File: src/rtl/k285_pkg.sv
// Shared definitions for the K28.5 multi-lane symbol-lock block.
// Optional feature macro: LANE_ERR_CNT_EN (per-lane lock-loss counters).
package k285_pkg;

  localparam logic [7:0] COMMA_K285 = 8'hBC;

  typedef enum logic [1:0] {
    HUNT   = 2'd0,
    VERIFY = 2'd1,
    LOCKED = 2'd2
  } lane_state_e;

  // Saturating 8-bit increment; the error counter sticks at 8'hFF.
  function automatic logic [7:0] sat_inc8(input logic [7:0] v);
    return (v == 8'hFF) ? v : v + 8'd1;
  endfunction

endpackage

File: src/rtl/k285_lane_sync.sv
// One RX lane: registered data, comma flag, and the comma-lock FSM.
// Optional feature macro: LANE_ERR_CNT_EN adds a saturating LOCKED->HUNT counter.
//
//  state  | meaning
//  HUNT   | searching for the first comma
//  VERIFY | counting commas, each within MAX_GAP symbols of the last
//  LOCKED | symbol lock; counting consecutive missed comma windows
import k285_pkg::*;

module k285_lane_sync #(
  parameter int            DW         = 8,
  parameter logic [DW-1:0] COMMA      = DW'(COMMA_K285),
  parameter int            LOCK_CNT   = 4,
  parameter int            MAX_GAP    = 16,
  parameter int            UNLOCK_CNT = 4
) (
  input  logic          clk,
  input  logic          rst,
  input  logic          enb,
  input  logic [DW-1:0] rx_data_i,
  output logic [DW-1:0] rx_data_o,
  output logic          k285_o,
  output logic          rx_valid_o,
  output logic          lane_locked_o,
  output logic          lock_next_o
`ifdef LANE_ERR_CNT_EN
  , output logic [7:0]  err_cnt_o
`endif
);

  localparam int CW = $clog2(LOCK_CNT + 1);
  localparam int GW = $clog2(MAX_GAP + 1);
  localparam int MW = $clog2(UNLOCK_CNT + 1);

  lane_state_e   state_q, state_d;
  logic [CW-1:0] comma_cnt_q, comma_cnt_d, comma_inc;
  logic [GW-1:0] gap_q, gap_d, gap_inc;
  logic [MW-1:0] miss_q, miss_d, miss_inc;
  logic [DW-1:0] data_q, data_d;
  logic          k285_q, k285_d;
  logic          locked_q, locked_d;
  logic          valid_q, valid_d;
  logic          is_comma;
`ifdef LANE_ERR_CNT_EN
  logic [7:0]    err_q, err_d;
`endif

  assign is_comma  = (rx_data_i == COMMA);
  assign comma_inc = comma_cnt_q + CW'(1);
  assign gap_inc   = gap_q + GW'(1);
  assign miss_inc  = miss_q + MW'(1);

  // Next-state: lock FSM plus output flags, all judged on the incoming symbol.
  always_comb begin
    state_d     = state_q;
    comma_cnt_d = comma_cnt_q;
    gap_d       = gap_q;
    miss_d      = miss_q;
    data_d      = data_q;
    k285_d      = k285_q;
    locked_d    = locked_q;
    valid_d     = valid_q;
`ifdef LANE_ERR_CNT_EN
    err_d       = err_q;
`endif
    if (enb) begin
      case (state_q)
        HUNT: begin
          if (is_comma) begin
            state_d     = VERIFY;
            comma_cnt_d = CW'(1);
            gap_d       = '0;
          end
        end
        VERIFY: begin
          if (is_comma) begin
            comma_cnt_d = comma_inc;
            gap_d       = '0;
            if (comma_inc == CW'(LOCK_CNT)) begin
              state_d = LOCKED;
              miss_d  = '0;
            end
          end else if (gap_inc == GW'(MAX_GAP)) begin
            state_d     = HUNT;
            comma_cnt_d = '0;
            gap_d       = '0;
            miss_d      = '0;
          end else begin
            gap_d = gap_inc;
          end
        end
        LOCKED: begin
          if (is_comma) begin
            gap_d  = '0;
            miss_d = '0;
          end else if (gap_inc == GW'(MAX_GAP)) begin
            gap_d = '0;
            if (miss_inc == MW'(UNLOCK_CNT)) begin
              state_d     = HUNT;
              comma_cnt_d = '0;
              miss_d      = '0;
`ifdef LANE_ERR_CNT_EN
              err_d       = sat_inc8(err_q);
`endif
            end else begin
              miss_d = miss_inc;
            end
          end else begin
            gap_d = gap_inc;
          end
        end
        default: begin
          state_d     = HUNT;
          comma_cnt_d = '0;
          gap_d       = '0;
          miss_d      = '0;
        end
      endcase
      data_d   = rx_data_i;
      k285_d   = is_comma;
      locked_d = (state_d == LOCKED);
      valid_d  = locked_d && !is_comma;
    end
  end

  // State and output registers; reset wins over the symbol strobe.
  always_ff @(posedge clk) begin
    if (rst) begin
      state_q     <= HUNT;
      comma_cnt_q <= '0;
      gap_q       <= '0;
      miss_q      <= '0;
      data_q      <= '0;
      k285_q      <= 1'b0;
      locked_q    <= 1'b0;
      valid_q     <= 1'b0;
`ifdef LANE_ERR_CNT_EN
      err_q       <= '0;
`endif
    end else begin
      state_q     <= state_d;
      comma_cnt_q <= comma_cnt_d;
      gap_q       <= gap_d;
      miss_q      <= miss_d;
      data_q      <= data_d;
      k285_q      <= k285_d;
      locked_q    <= locked_d;
      valid_q     <= valid_d;
`ifdef LANE_ERR_CNT_EN
      err_q       <= err_d;
`endif
    end
  end

  assign rx_data_o     = data_q;
  assign k285_o        = k285_q;
  assign rx_valid_o    = valid_q;
  assign lane_locked_o = locked_q;
  assign lock_next_o   = locked_d;
`ifdef LANE_ERR_CNT_EN
  assign err_cnt_o     = err_q;
`endif

endmodule

File: src/rtl/k285_multilane_sync.sv
// Multi-lane K28.5 comma detector / symbol-lock wrapper for the RX path.
// Optional feature macro: LANE_ERR_CNT_EN exposes per-lane lock-loss counters.
import k285_pkg::*;

module k285_multilane_sync #(
  parameter int            NLANES     = 4,
  parameter int            DW         = 8,
  parameter logic [DW-1:0] COMMA      = DW'(COMMA_K285),
  parameter int            LOCK_CNT   = 4,
  parameter int            MAX_GAP    = 16,
  parameter int            UNLOCK_CNT = 4
) (
  input  logic                 clk,
  input  logic                 rst,
  input  logic                 enb,
  input  logic [NLANES*DW-1:0] rx_data_i,
  output logic [NLANES*DW-1:0] rx_data_o,
  output logic [NLANES-1:0]    k285_o,
  output logic [NLANES-1:0]    rx_valid_o,
  output logic [NLANES-1:0]    lane_locked_o,
  output logic                 all_locked_o
`ifdef LANE_ERR_CNT_EN
  , output logic [NLANES*8-1:0] err_cnt_o
`endif
);

  logic [NLANES-1:0] lock_next;
  logic              all_locked_q;

  for (genvar i = 0; i < NLANES; i++) begin : g_lane
    k285_lane_sync #(
      .DW         (DW),
      .COMMA      (COMMA),
      .LOCK_CNT   (LOCK_CNT),
      .MAX_GAP    (MAX_GAP),
      .UNLOCK_CNT (UNLOCK_CNT)
    ) u_lane (
      .clk           (clk),
      .rst           (rst),
      .enb           (enb),
      .rx_data_i     (rx_data_i[i*DW +: DW]),
      .rx_data_o     (rx_data_o[i*DW +: DW]),
      .k285_o        (k285_o[i]),
      .rx_valid_o    (rx_valid_o[i]),
      .lane_locked_o (lane_locked_o[i]),
      .lock_next_o   (lock_next[i])
`ifdef LANE_ERR_CNT_EN
      , .err_cnt_o   (err_cnt_o[i*8 +: 8])
`endif
    );
  end

  // Aggregate lock from next-state lane locks so it moves with lane_locked_o.
  always_ff @(posedge clk) begin
    if (rst) begin
      all_locked_q <= 1'b0;
    end else if (enb) begin
      all_locked_q <= &lock_next;
    end
  end

  assign all_locked_o = all_locked_q;

endmodule

File: config.mk
export PLATFORM = asap7
export DESIGN_NAME = k285_multilane_sync
export DESIGN_NICKNAME = d
export VERILOG_FILES = /design/src/rtl/k285_pkg.sv /design/src/rtl/k285_lane_sync.sv /design/src/rtl/k285_multilane_sync.sv
export SDC_FILE = /design/constraint.sdc
export NUM_CORES = 1
export LEC_CHECK = 0
export ABC_AREA = 0
export BUFFER_PORTS_ARGS = -buffer_cell BUFx2_ASAP7_75t_R
export CORE_AREA = 2 2 17.9 18.1
export CORNER = TC
export DETAILED_ROUTE_END_ITERATION = 10
export DIE_AREA = 0 0 19.9 20.1
export PLACE_DENSITY_LB_ADDON = 0.05
export RECOVER_POWER = 50
export SYNTH_ARGS = -nofsm -noshare
export SYNTH_HDL_FRONTEND = slang
export SYNTH_HIERARCHICAL = 1
export SYNTH_MINIMUM_KEEP_SIZE = 0
export SYNTH_SLANG_ARGS = --single-unit
File: constraint.sdc
# times in ps, capacitances in fF
create_clock -name clk -period 628 [get_ports clk]
set_input_delay 62.8 -clock clk [delete_from_list [all_inputs] [get_ports clk]]
set_output_delay 62.8 -clock clk [all_outputs]
set_load 5 [all_outputs]
==> metrics.sh, run 1 <==
OUTCOME='finished clean'
CTS_POST_SETUP_BUFFERS_INSERTED=0
SYNTH.NET_COUNT=621
FIRST_ITER_VIOLATIONS=119
DRTPASS1ITERATIONS=3
M2_LENGTH_UM=669
FINAL_MIN_PERIOD_OVER_CLOCK_PERIOD_PCT=52.1
GRT-OVFL-TOTAL=0
SYN-CELL-AREA_UM2=74.8
WORST_SETUP_PATH_END_KIND='register'
P_CLK_SHARE_PCT=32.4
TIMING.CRITICAL_PATH.FROM_TYPE='register'
DRIVE_ABOVE_1_SHARE_PCT=35.7
SYNTH.YOSYS.SEQ_AREA_SHARE_PCT=37.8
CLOCKBUFFERDEPTH=2
TOTALWIRELENGTH_MM=1.61
DIE_AREA_UM2=400
POWER.IR.VDD_WORST_uV=972
FLOORPLAN_ROW_COUNT=59
TIMING.CRITICAL_PATH.FROM='g_lane[0].u_lane/gap_q[0]'
PLACE.DETAILED.HPWL_MM=1.15
SYN_AVG_CELL_AREA_UM2=0.128
GLOBAL_ROUTE.USAGE.TOTAL_PCT=4.81
WORST_HOLD_PATH_TYPE='input pin to register'
ANT_NETS=0
WORST_PIN_SLEW_PS=210
GRT_PASS1_WL_MM=2.55
BOUNDARYPINS=80
SYNTH_TOP_CELL_AREA_SHARE_PCT=37.8
FILLERINSTANCES=1189
POWER.SEQUENTIAL.FRACTION_PCT=51.9
SYNTHCELLS=586
VIA_COUNT_OF_THE_FIRST_GLOBAL_ROUTING_PASS=5066
MAXIMUM_NUMBER_OF_PINS_ON_ONE_NET_BEFORE_GLOBAL_ROUTE_REPAIR=47
SW_FRAC_OF_TOTAL_PCT=29.3
CLOCK_TRANSITION_AT_THE_REGISTERS_OF_THE_REPORTED_PATHS_PS=32
SHARE_OF_FLIP_FLOPS_WITH_AN_ASYNCHRONOUS_SET_OR_RESET_PCT=0
SYNTH_TOP_CELL_BY_AREA='DFFHQNx1_ASAP7_75t_R'
GP_CONGESTION=0.550
SETUP_VIOL=0
FP.DIEW_UM=19.9
VIAS_PER_CELL=7.00
TIMING.CLOCK.SKEW_PS=5.39
CRITPATHMAXFANOUT=7
SLEW_VIOLATIONS=0
CTS_MADE_BUFFERS=9
SYNTH.AREA.TOP_CELLS='DFFHQNx1_ASAP7_75t_R, OA211x2_ASAP7_75t_R, NOR2x1_ASAP7_75t_R'
INTERNAL_POWER_W=0.000265
RSZ_0062_RAISED_AFTER_GLOBAL_ROUTING='no'
ANTENNA_CELLS_INSERTED=0
SLEW_HEADROOM_PCT=34.5
CP.REQUIRED_PS=693
WORST-ENDPOINT-ARRIVAL_PS=392
FINAL.SETUP.TNS_PS=0
CTS_TREE='done'
AREA_GROWTH_SYN_TO_LAYOUT_PCT=11.4
WL_M4_UM=117
SYNTH.DISTINCT_CELLS=26
INITIAL_UTILIZATION_PCT=29.7
CHIPHEIGHT_UM=20.1
FP.COREAREA_UM2=252
FINAL_NET_COUNT=679
FMAX_MHz=3060
CRIT_TYPE='register to register'
YS_SEQ_ELEMENTS=97
CTS_RESIZED=0
YOSYS_WARNINGS=36
MAX_CAP_VIOLATIONS=0
WIRE_PER_INST_UM=2.10
FINISH.CELL_COUNT_WITHOUT_FILLERS=767
WORST_SKEW_PAIR_LATENCY_PS=68
POWER.DENSITY_mW_PER_MM2=4490
POWER.LEAKAGE_nW=68.9
MIN-DELAY-START='rx_data_i[11]'
CTSROOTBUFFERMASTER='BUFx4_ASAP7_75t_R'
COMB_POWER_SHARE_PCT=15.7
DETAILROUTE.WIRELENGTH.M3_UM=763
CTS.SINKS=97
DETAIL_ROUTE.DRC_VIOLATIONS=0
R2R-START='g_lane[0].u_lane/gap_q[0]'
HTREEDEPTH=3
DPL.CELL_COUNT=751
ROUTED-VIA-COUNT=5369
POWER.NET_SWITCHING_W=0.000109
FINAL.MIN_CLOCK_PERIOD_PS=327
POSTCTSHOLDBUFS=0
SYNTH-MAIN-FF-CELL='DFFHQNx1_ASAP7_75t_R'
FIN_HOLD_VIOLS=0
NUMPORTBUFFERS=79
power by group through the flow:
stage | registers, W | clock network [W] | logic, W
floorplan | 0.000200 | 0 | 0.0000476
global placement | 0.000202 | 0 | 0.0000592
detailed placement | 0.000202 | 0 | 0.0000594
CTS | 0.000194 | 0.000125 | 0.0000596
global route | 0.000195 | 0.000130 | 0.0000620
finish | 0.000194 | 0.000121 | 0.0000586
placed cells by master (no fill, tap or decap), types with 9 or more instances in the layout:
cell type,n
AND2x2_ASAP7_75t_R,12
OR2x2_ASAP7_75t_R,16
NOR2x1_ASAP7_75t_R,49
AND5x1_ASAP7_75t_R,9
BUFx4_ASAP7_75t_R,9
AND4x1_ASAP7_75t_R,12
INVx1_ASAP7_75t_R,82
AND3x1_ASAP7_75t_R,16
DFFHQNx1_ASAP7_75t_R,97
NAND2x1_ASAP7_75t_R,48
OR4x1_ASAP7_75t_R,16
OA211x2_ASAP7_75t_R,64
OA21x2_ASAP7_75t_R,37
OR3x1_ASAP7_75t_R,12
BUFx2_ASAP7_75t_R,82
AOI211x1_ASAP7_75t_R,12
OAI21x1_ASAP7_75t_R,16
sequential cells by signal, indices dropped and copies added, names as in the netlist:
signal,cells
g_lane.u_lane/gap_q,20
g_lane.u_lane/comma_cnt_q,12
g_lane.u_lane/rx_valid_o,4
g_lane.u_lane/k285_o,4
g_lane.u_lane/state_q,8
g_lane.u_lane/miss_q,12
g_lane.u_lane/lane_locked_o,4
g_lane.u_lane/rx_data_o,32
all_locked_o,1
worst max-delay path: stages, from the launching register on:
cell and delay, ps:
DFFHQNx1_ASAP7_75t_R 76, OR4x1_ASAP7_75t_R 58, OR5x1_ASAP7_75t_R 51, OA21x2_ASAP7_75t_R 38, NOR3x1_ASAP7_75t_R 29, AOI21x1_ASAP7_75t_R 15
AND5x1_ASAP7_75t_R 29, OA21x2_ASAP7_75t_R 24
synthesized netlist by cell type (all sizes together) (9+ instances only):
library cell and count:
BUF 36, AND3 16, AND4 12, AOI211 12
NAND2 48, OR2 16, NOR2 49, OR3 12
AND5 9, OA21 37, DFFHQN 97, INV 82
OR4 16, OAI21 16, AND2 12, OA211 64
metal layers:
| metal | global-route usage (%) | share of wire [%] |
|---|---|---|
| M3 | 9.20 | 47 |
| M4 | 1.85 | 7.3 |
| M2 | 10.9 | 42 |
| M7 | 0 | 0 |
| M6 | 0 | 0 |
| M5 | 1.51 | 3.5 |
cell families after synthesis:
kind of cell | share of synthesized area (%)
AO/OA/AOI/OAI | 27.3
buffers and inverters | 8.78
flip-flops | 37.8
AND/OR/NAND/NOR | 26.1
path summary, 6_finish.rpt:
kind	slack [ps]	to	cells after the start
min	25	g_lane[1].u_lane/rx_data_o[3]	2
min reg2reg	54	g_lane[2].u_lane/miss_q[2]	1
max reg2reg	301	all_locked_o	7
max	301	all_locked_o	7
per-stage QoR:
step	instance area, µm²	hold WS (ps)	worst slack [ps]	util (%)	total power [W]
floorplan	74.8	52.3	318	-	0.000248
global placement	81.3	54.6	250	32.3	0.000261
detailed placement	81.3	54.4	246	32.3	0.000262
CTS	83.3	22.0	302	33.1	0.000379
global route	83.3	19.1	290	33.1	0.000386
finish	83.3	25.3	301	33.1	0.000374
area by class of cell:
class / count / area [µm²] / share of cell area, %
sequential: 97 / 28.3 / 34.0
clock inverter: 4 / 0.379 / 0.455
timing repair buffer: 83 / 6.08 / 7.30
inverter: 82 / 3.59 / 4.31
multi-input combinational: 371 / 39.9 / 47.9
tap: 118 / 3.44 / 4.13
clock buffer: 12 / 1.63 / 1.96
No activity file was read; power rests on OpenSTA's default activity.
==> run 2, diff against run 1 <==
Settings changed: ABC_AREA 0 to 1, CORE_AREA 2 2 17.9 18.1 to 2 2 19.6 19.8, DIE_AREA 0 0 19.9 20.1 to 0 0 21.6 21.8.
Clock period 628 ps to 330 ps, I/O delays scaled along.
==> metrics.sh, run 2 <==
CTS.SINKS=97
TIMING.CRITICAL_PATH.FROM_TYPE='register'
TIMING.CRITICAL_PATH.FROM='g_lane[0].u_lane/gap_q[0]'
DETAIL_ROUTE.DRC_VIOLATIONS=0
MAXIMUM_NUMBER_OF_PINS_ON_ONE_NET_BEFORE_GLOBAL_ROUTE_REPAIR=25
CP_NUM_CELLS=11
CLOCKBUFFERDEPTH=2
MAX_FFS_PER_REGISTER=32
FINAL.SETUP.TNS_PS=0
FINAL_MIN_PERIOD_OVER_CLOCK_PERIOD_PCT=84.7
CTS_TREE='done'
CTS_MADE_BUFFERS=9
YOSYSMOSTFREQUENTCELL='INVx1_ASAP7_75t_R'
GRT-OVFL-TOTAL=0
WORST_HOLD_PATH_TYPE='input pin to register'
CRIT_TYPE='register to register'
FIRST_ITER_VIOLATIONS=82
PLACE.DETAILED.HPWL_MM=1.55
M2_LENGTH_UM=844
COMB_POWER_SHARE_PCT=16.8
SW_FRAC_OF_TOTAL_PCT=28.6
POWER.LEAKAGE_nW=92.9
INTERNAL_POWER_W=0.000475
SYNTH-MAIN-FF-CELL='DFFHQNx1_ASAP7_75t_R'
SYNTHCELLS=747
SYNTH.NET_COUNT=782
LAYOUT.CELLS.MOST_COMMON_LIST='BUFx2_ASAP7_75t_R, INVx1_ASAP7_75t_R, DFFHQNx1_ASAP7_75t_R, OA21x2_ASAP7_75t_R, NAND2x1_ASAP7_75t_R'
POWER.NET_SWITCHING_W=0.000190
HTREEDEPTH=3
MAX_CAP_VIOLATIONS=0
CTS_POST_SETUP_BUFFERS_INSERTED=0
POWER.DENSITY_mW_PER_MM2=6340
SYN_AVG_CELL_AREA_UM2=0.122
SYNTH_TOP_CELL_AREA_SHARE_PCT=31.0
POSTCTSHOLDBUFS=34
ANT_NETS=0
FIN_HOLD_VIOLS=0
WORST_SETUP_PATH_ENDPOINT='all_locked_o'
CP_SLOWEST_STAGE_DELAY_PS=72
OUTCOME='finished clean'
VIA_COUNT_OF_THE_FIRST_GLOBAL_ROUTING_PASS=6208
SYN-CELL-AREA_UM2=91.2
ANTENNA_CELLS_INSERTED=0
INITIAL_UTILIZATION_PCT=29.7
WIRE_PER_INST_UM=1.95
R2R.WORST_PATH.CELLS=11
CLOCK_TRANSITION_AT_THE_REGISTERS_OF_THE_REPORTED_PATHS_PS=30
WORSTPATHCELLLIST='NOR2x2 > NAND2x2 > NOR2x2 > NAND2x1 > OAI21x1 > INVx4 > OAI21x1 > NAND2x1 > AND2x4 > NAND2x2 > AOI21x1'
R2R-START='g_lane[0].u_lane/gap_q[0]'
SYNTH.AREA.TOP_CELLS='DFFHQNx1_ASAP7_75t_R, OA21x2_ASAP7_75t_R, AOI21x1_ASAP7_75t_R'
SYNTH.YOSYS.SEQ_AREA_SHARE_PCT=31.0
SYNTH_TOP_CELLS_BY_COUNT='INVx1_ASAP7_75t_R, DFFHQNx1_ASAP7_75t_R, OA21x2_ASAP7_75t_R'
GP_CONGESTION=0.542
CP.REQUIRED_PS=388
YOSYS_WARNINGS=36
REG2REG_SLACK_PS=51
GRT_PASS1_WL_MM=3.12
WL_M4_UM=111
WORST_PIN_SLEW_PS=110
WORST_SKEW_PAIR_LATENCY_PS=68
ROUTED-VIA-COUNT=6264
MOST_COMMON_CELL_AFTER_LAYOUT_FILL_AND_TAPS_ASIDE='BUFx2_ASAP7_75t_R'
SLEW_HEADROOM_PCT=65.5
SYNTH_TOP_CELL_BY_AREA='DFFHQNx1_ASAP7_75t_R'
RSZ_0062_RAISED_AFTER_GLOBAL_ROUTING='no'
FLOORPLAN_ROW_COUNT=65
DIE_AREA_UM2=471
WORST-ENDPOINT-ARRIVAL_PS=337
CRITICAL_PATH.TOP_DELAY_FAMILY='simple AND/OR/NAND/NOR gates'
POWER.SEQUENTIAL.FRACTION_PCT=53.6
DRTPASS1ITERATIONS=4
PRECTSSETUPSLACK_PS=46.3
CTS_RESIZED=0
SETUP_VIOL=0
BOUNDARYPINS=80
FP.DIEW_UM=21.6
FIN_AREA_UM2=105
SHARE_OF_FLIP_FLOPS_WITH_AN_ASYNCHRONOUS_SET_OR_RESET_PCT=0
FRACTION_OF_THE_CORE_AREA_COVERED_BY_CELLS_AT_THE_END_OF_THE_FLOW_PCT=34.2
AREA_GROWTH_SYN_TO_LAYOUT_PCT=15.0
SYNTH.DISTINCT_CELLS=26
GLOBAL_ROUTE.USAGE.TOTAL_PCT=5.13
FMAX_MHz=3580
FILLERINSTANCES=1491
NUMPORTBUFFERS=79
FINAL_NET_COUNT=907
TIMING.CLOCK.SKEW_PS=4.85
CHIPHEIGHT_UM=21.8
DETAILROUTE.WIRELENGTH.M3_UM=948
FINAL.MIN_CLOCK_PERIOD_PS=279
PATH_BUF_INV=1
YS_SEQ_ELEMENTS=97
DETAILED_PLACE.AREA_UM2=100
CRITICAL_PATH.SLOWEST_CELL='DFFHQNx1_ASAP7_75t_R'
WORST_SETUP_PATH_END_KIND='register'
FP.COREAREA_UM2=307
VIAS_PER_CELL=6.23
DRIVE_ABOVE_1_SHARE_PCT=39.7
POWER.IR.VDD_WORST_uV=1430
CTSROOTBUFFERMASTER='BUFx4_ASAP7_75t_R'
CRITPATHMAXFANOUT=5
SETUP_SLACK_PS=50.6
TOTALWIRELENGTH_MM=1.96
SLEW_VIOLATIONS=0
WORSTREG2REGEND='all_locked_o'
P_CLK_SHARE_PCT=29.6
-- run 2: cell count changes after synthesis, sizes merged, moves of 11 or more --
cell / before / now
INV: 82 / 143
OA211: 64 / 5
AOI21: 4 / 57
OA21: 37 / 83
NAND2: 48 / 88
NAND3: 0 / 32
NOR2: 49 / 80
OAI21: 16 / 45
BUF: 36 / 16
OR2: 16 / 0
OR4: 16 / 0
AOI211: 12 / 0
OR3: 12 / 0
AND2: 12 / 23
-- run 2: worst min-delay path by stage --
stage	start	to	slack (ps)	cells after the start
after detailed placement	rx_data_i[3]	g_lane[0].u_lane/rx_data_o[3]	64	2
after global placement	rx_data_i[3]	g_lane[0].u_lane/rx_data_o[3]	64	2
final	rst	g_lane[0].u_lane/comma_cnt_q[1]	4	2
after floorplan	enb	all_locked_o	29	1
after global routing	rx_data_i[21]	g_lane[2].u_lane/rx_data_o[5]	0.03	3
after CTS	rx_data_i[5]	g_lane[0].u_lane/rx_data_o[5]	0.1	3
-- run 2: final cells by class --
type	count	area (µm²)	share of cell area [%]
clock inverters	2	0.146	0.139
flip-flops and latches	97	28.3	27.0
inverters	143	6.94	6.62
clock buffers	13	1.39	1.32
repair buffers	130	9.62	9.17
well taps	130	3.79	3.61
multi-input cells	491	54.7	52.2
-- run 2: power groups by stage --
stage | registers [W] | clock network [W] | logic [W]
floorplan | 0.000371 | 0 | 0.0000727
global placement | 0.000371 | 0 | 0.000105
detailed placement | 0.000371 | 0 | 0.000105
CTS | 0.000356 | 0.000203 | 0.000112
global route | 0.000357 | 0.000214 | 0.000117
finish | 0.000356 | 0.000197 | 0.000112
-- run 2: kinds of logic (layout without fill, tap and decap cells) --
| family | count (synthesis) | in the layout | synth area share, % |
|---|---|---|---|
| AOI/OAI and AO/OA | 211 | 211 | 25.2 |
| xor gates and xnor gates | 12 | 12 | 2.11 |
| buffers and inverters | 159 | 288 | 8.92 |
| DFF | 97 | 97 | 31.0 |
| and+or+nand+nor | 268 | 268 | 32.7 |
-- run 2: per-layer routing --
metal / GRT usage, % / vias to the layer above / share of wire [%]
M1: - / 2635 / -
M2: 11.6 / 3370 / 43
M3: 10.2 / 200 / 48
M4: 1.65 / 59 / 5.7
M5: 1.42 / 0 / 2.9
M6: 0 / 0 / 0
M7: 0 / - / 0
-- run 2: worst register-to-register path, stage delays in order, from the launching register on --
cell,delay [ps]
DFFHQNx1_ASAP7_75t_R,72
NOR2x2_ASAP7_75t_R,26
NAND2x2_ASAP7_75t_R,21
NOR2x2_ASAP7_75t_R,20
NAND2x1_ASAP7_75t_R,17
OAI21x1_ASAP7_75t_R,18
INVx4_ASAP7_75t_R,15
OAI21x1_ASAP7_75t_R,18
NAND2x1_ASAP7_75t_R,21
AND2x4_ASAP7_75t_R,22
NAND2x2_ASAP7_75t_R,8
AOI21x1_ASAP7_75t_R,11
-- run 2: metrics by stage --
stage	power, W	instances	hold slack, ps
finish	0.000665	1006	4.39
global route	0.000688	1006	0.0296
floorplan	0.000444	747	29.3
detailed placement	0.000476	950	64.0
global placement	0.000476	950	63.8
CTS	0.000672	999	0.126
==> run 3, diff against run 2 <==
Clock period 330 ps to 230 ps, I/O delays scaled along.
==> metrics.sh, run 3 (synthesized netlist as in run 2, its figures left out) <==
OUTCOME='finished, violations left'
VIOLATIONS='setup timing'
POWER.SEQUENTIAL.FRACTION_PCT=48.0
WORST_SETUP_PATH_END_KIND='register'
FP.DIEW_UM=21.6
DRIVE_ABOVE_1_SHARE_PCT=50.0
FMAX_MHz=4180
CTS.SINKS=97
CLOCKBUFFERDEPTH=2
PLACE.DETAILED.HPWL_MM=1.68
FP.COREAREA_UM2=307
GRT_PASS1_WL_MM=3.35
MAX_FFS_PER_REGISTER=32
SLEW_HEADROOM_PCT=69.0
WIRE_PER_INST_UM=1.81
WORST-ENDPOINT-ARRIVAL_PS=296
INTERNAL_POWER_W=0.000781
CHIPHEIGHT_UM=21.8
DIE_AREA_UM2=471
VIAS_PER_CELL=5.98
SETUP_VIOL=4
NUMPORTBUFFERS=79
SEQ_AREA_UM2=28.3
POWER.NET_SWITCHING_W=0.000285
MOST_COMMON_CELL_AFTER_LAYOUT_FILL_AND_TAPS_ASIDE='BUFx2_ASAP7_75t_R'
MAX_CAP_VIOLATIONS=0
GP_CONGESTION=0.552
CP.REQUIRED_PS=287
VIA_COUNT_OF_THE_FIRST_GLOBAL_ROUTING_PASS=6782
CRIT_TYPE='register to register'
FINAL_MIN_PERIOD_OVER_CLOCK_PERIOD_PCT=104
POWER.DENSITY_mW_PER_MM2=8920
CTS_MADE_BUFFERS=9
DRTPASS1ITERATIONS=4
SETUP_SLACK_PS=-9.12
TIMING.CLOCK.SKEW_PS=4.93
WORST_HOLD_PATH_TYPE='input pin to register'
DETAIL_ROUTE.DRC_VIOLATIONS=0
MAXIMUM_NUMBER_OF_PINS_ON_ONE_NET_BEFORE_GLOBAL_ROUTE_REPAIR=16
FILLERINSTANCES=1571
HTREEDEPTH=3
P_CLK_SHARE_PCT=35.3
FINAL.MIN_CLOCK_PERIOD_PS=239
ANTENNA_CELLS_INSERTED=0
WORST_SKEW_PAIR_LATENCY_PS=70
GLOBAL_ROUTE.USAGE.TOTAL_PCT=5.48
DESIGN_POWER_TOTAL_W=0.00107
CTS_TREE='done'
INITIAL_UTILIZATION_PCT=29.7
FIRST_ITER_VIOLATIONS=87
TIMING.HOLD.WS_PS=7.80
SW_FRAC_OF_TOTAL_PCT=26.7
LAYOUT.CELLS.MOST_COMMON_LIST='BUFx2_ASAP7_75t_R, BUFx3_ASAP7_75t_R, INVx1_ASAP7_75t_R, DFFHQNx1_ASAP7_75t_R, OA21x2_ASAP7_75t_R'
CTSROOTBUFFERMASTER='BUFx4_ASAP7_75t_R'
AREA_GROWTH_SYN_TO_LAYOUT_PCT=30.9
ANT_NETS=0
CRITPATHMAXFANOUT=2
CLOCK_TRANSITION_AT_THE_REGISTERS_OF_THE_REPORTED_PATHS_PS=32
FINAL_NET_COUNT=1049
RSZ_0062_RAISED_AFTER_GLOBAL_ROUTING='yes'
POWER.IR.VDD_WORST_uV=2980
BOUNDARYPINS=80
FLOORPLAN_ROW_COUNT=65
COMB_POWER_SHARE_PCT=16.8
FIN_HOLD_VIOLS=0
SLEW_VIOLATIONS=0
TOTALWIRELENGTH_MM=2.08
TIMING.CRITICAL_PATH.FROM_TYPE='register'
WORST_PIN_SLEW_PS=99.3
MULTI_INPUT_AREA_UM2=55.7
POWER.LEAKAGE_nW=122
GRT-OVFL-TOTAL=0
ROUTED-VIA-COUNT=6867
run 3: power by group through the flow:
stage	Combinational, W	Clock, W	Sequential [W]
finish	0.000179	0.000376	0.000511
global route	0.000188	0.000402	0.000512
CTS	0.000181	0.000386	0.000511
detailed placement	0.000163	0	0.000533
global placement	0.000162	0	0.000533
floorplan	0.000104	0	0.000533
run 3: through the flow:
| step | worst slack (ps) | instance area [µm²] | setup TNS, ps | util (%) | cells |
|---|---|---|---|---|---|
| after floorplan | -48.1 | 91.4 | -65.1 | - | 747 |
| after global placement | -7.97 | 111 | -12.9 | 36.1 | 1060 |
| after detailed placement | -10.1 | 111 | -19.8 | 36.1 | 1060 |
| after CTS | -10.5 | 118 | -10.5 | 38.4 | 1138 |
| after global routing | -19.1 | 119 | -91.3 | 38.9 | 1148 |
| final | -9.12 | 119 | -13.4 | 38.9 | 1148 |
run 3: final timing paths:
path	start	cells after the start	to	slack, ps
setup / recovery	g_lane[0].u_lane/gap_q[1]	11	all_locked_o	-9
hold / removal	rx_data_i[7]	4	g_lane[0].u_lane/rx_data_o[7]	8
setup reg to reg	g_lane[0].u_lane/gap_q[1]	11	all_locked_o	-9
hold reg to reg	g_lane[3].u_lane/gap_q[4]	2	g_lane[3].u_lane/gap_q[4]	68
run 3: layout make-up:
cell class	instances	share of cell area (%)
Clock buffer	14	1.87
Clock inverter	1	0.0855
Inverter	143	5.90
Multi-Input combinational cell	491	46.6
Sequential cell	97	23.7
Tap cell	130	3.17
Timing Repair Buffer	272	18.7
run 3: what timing repair did:
item | 4_1_cts | 5_1_grt
pin swaps | 3 | 24
resized for setup | 2 | 22
endpoints found under the setup margin | 6 | 27
setup buffers | 1 | 10
cloned | 0 | 0
hold buffers | 62 | 0
hold endpoints to repair | 34 | 0
run 3: metal layers:
metal / wire length, µm / track usage, % / part of all wire [%] / up-vias
M3: 1020 / 11.2 / 49 / 212
M1: - / - / - / 2919
M4: 119 / 1.70 / 5.7 / 66
M7: 0 / 0 / 0 / -
M2: 870 / 12.1 / 42 / 3670
M6: 0 / 0 / 0 / 0
M5: 64 / 1.55 / 3.1 / 0
run 3: critical path, stage by stage, from the launching register on:
cell	delay, ps
DFFHQNx1_ASAP7_75t_R	66
NOR2x2_ASAP7_75t_R	21
NAND2x2_ASAP7_75t_R	17
NOR2x2_ASAP7_75t_R	12
NAND2x1_ASAP7_75t_R	13
OAI21x1_ASAP7_75t_R	18
INVx4_ASAP7_75t_R	11
OAI21x1_ASAP7_75t_R	12
NAND2x1_ASAP7_75t_R	15
AND2x4_ASAP7_75t_R	22
NAND2x2_ASAP7_75t_R	8
AOI21x1_ASAP7_75t_R	11
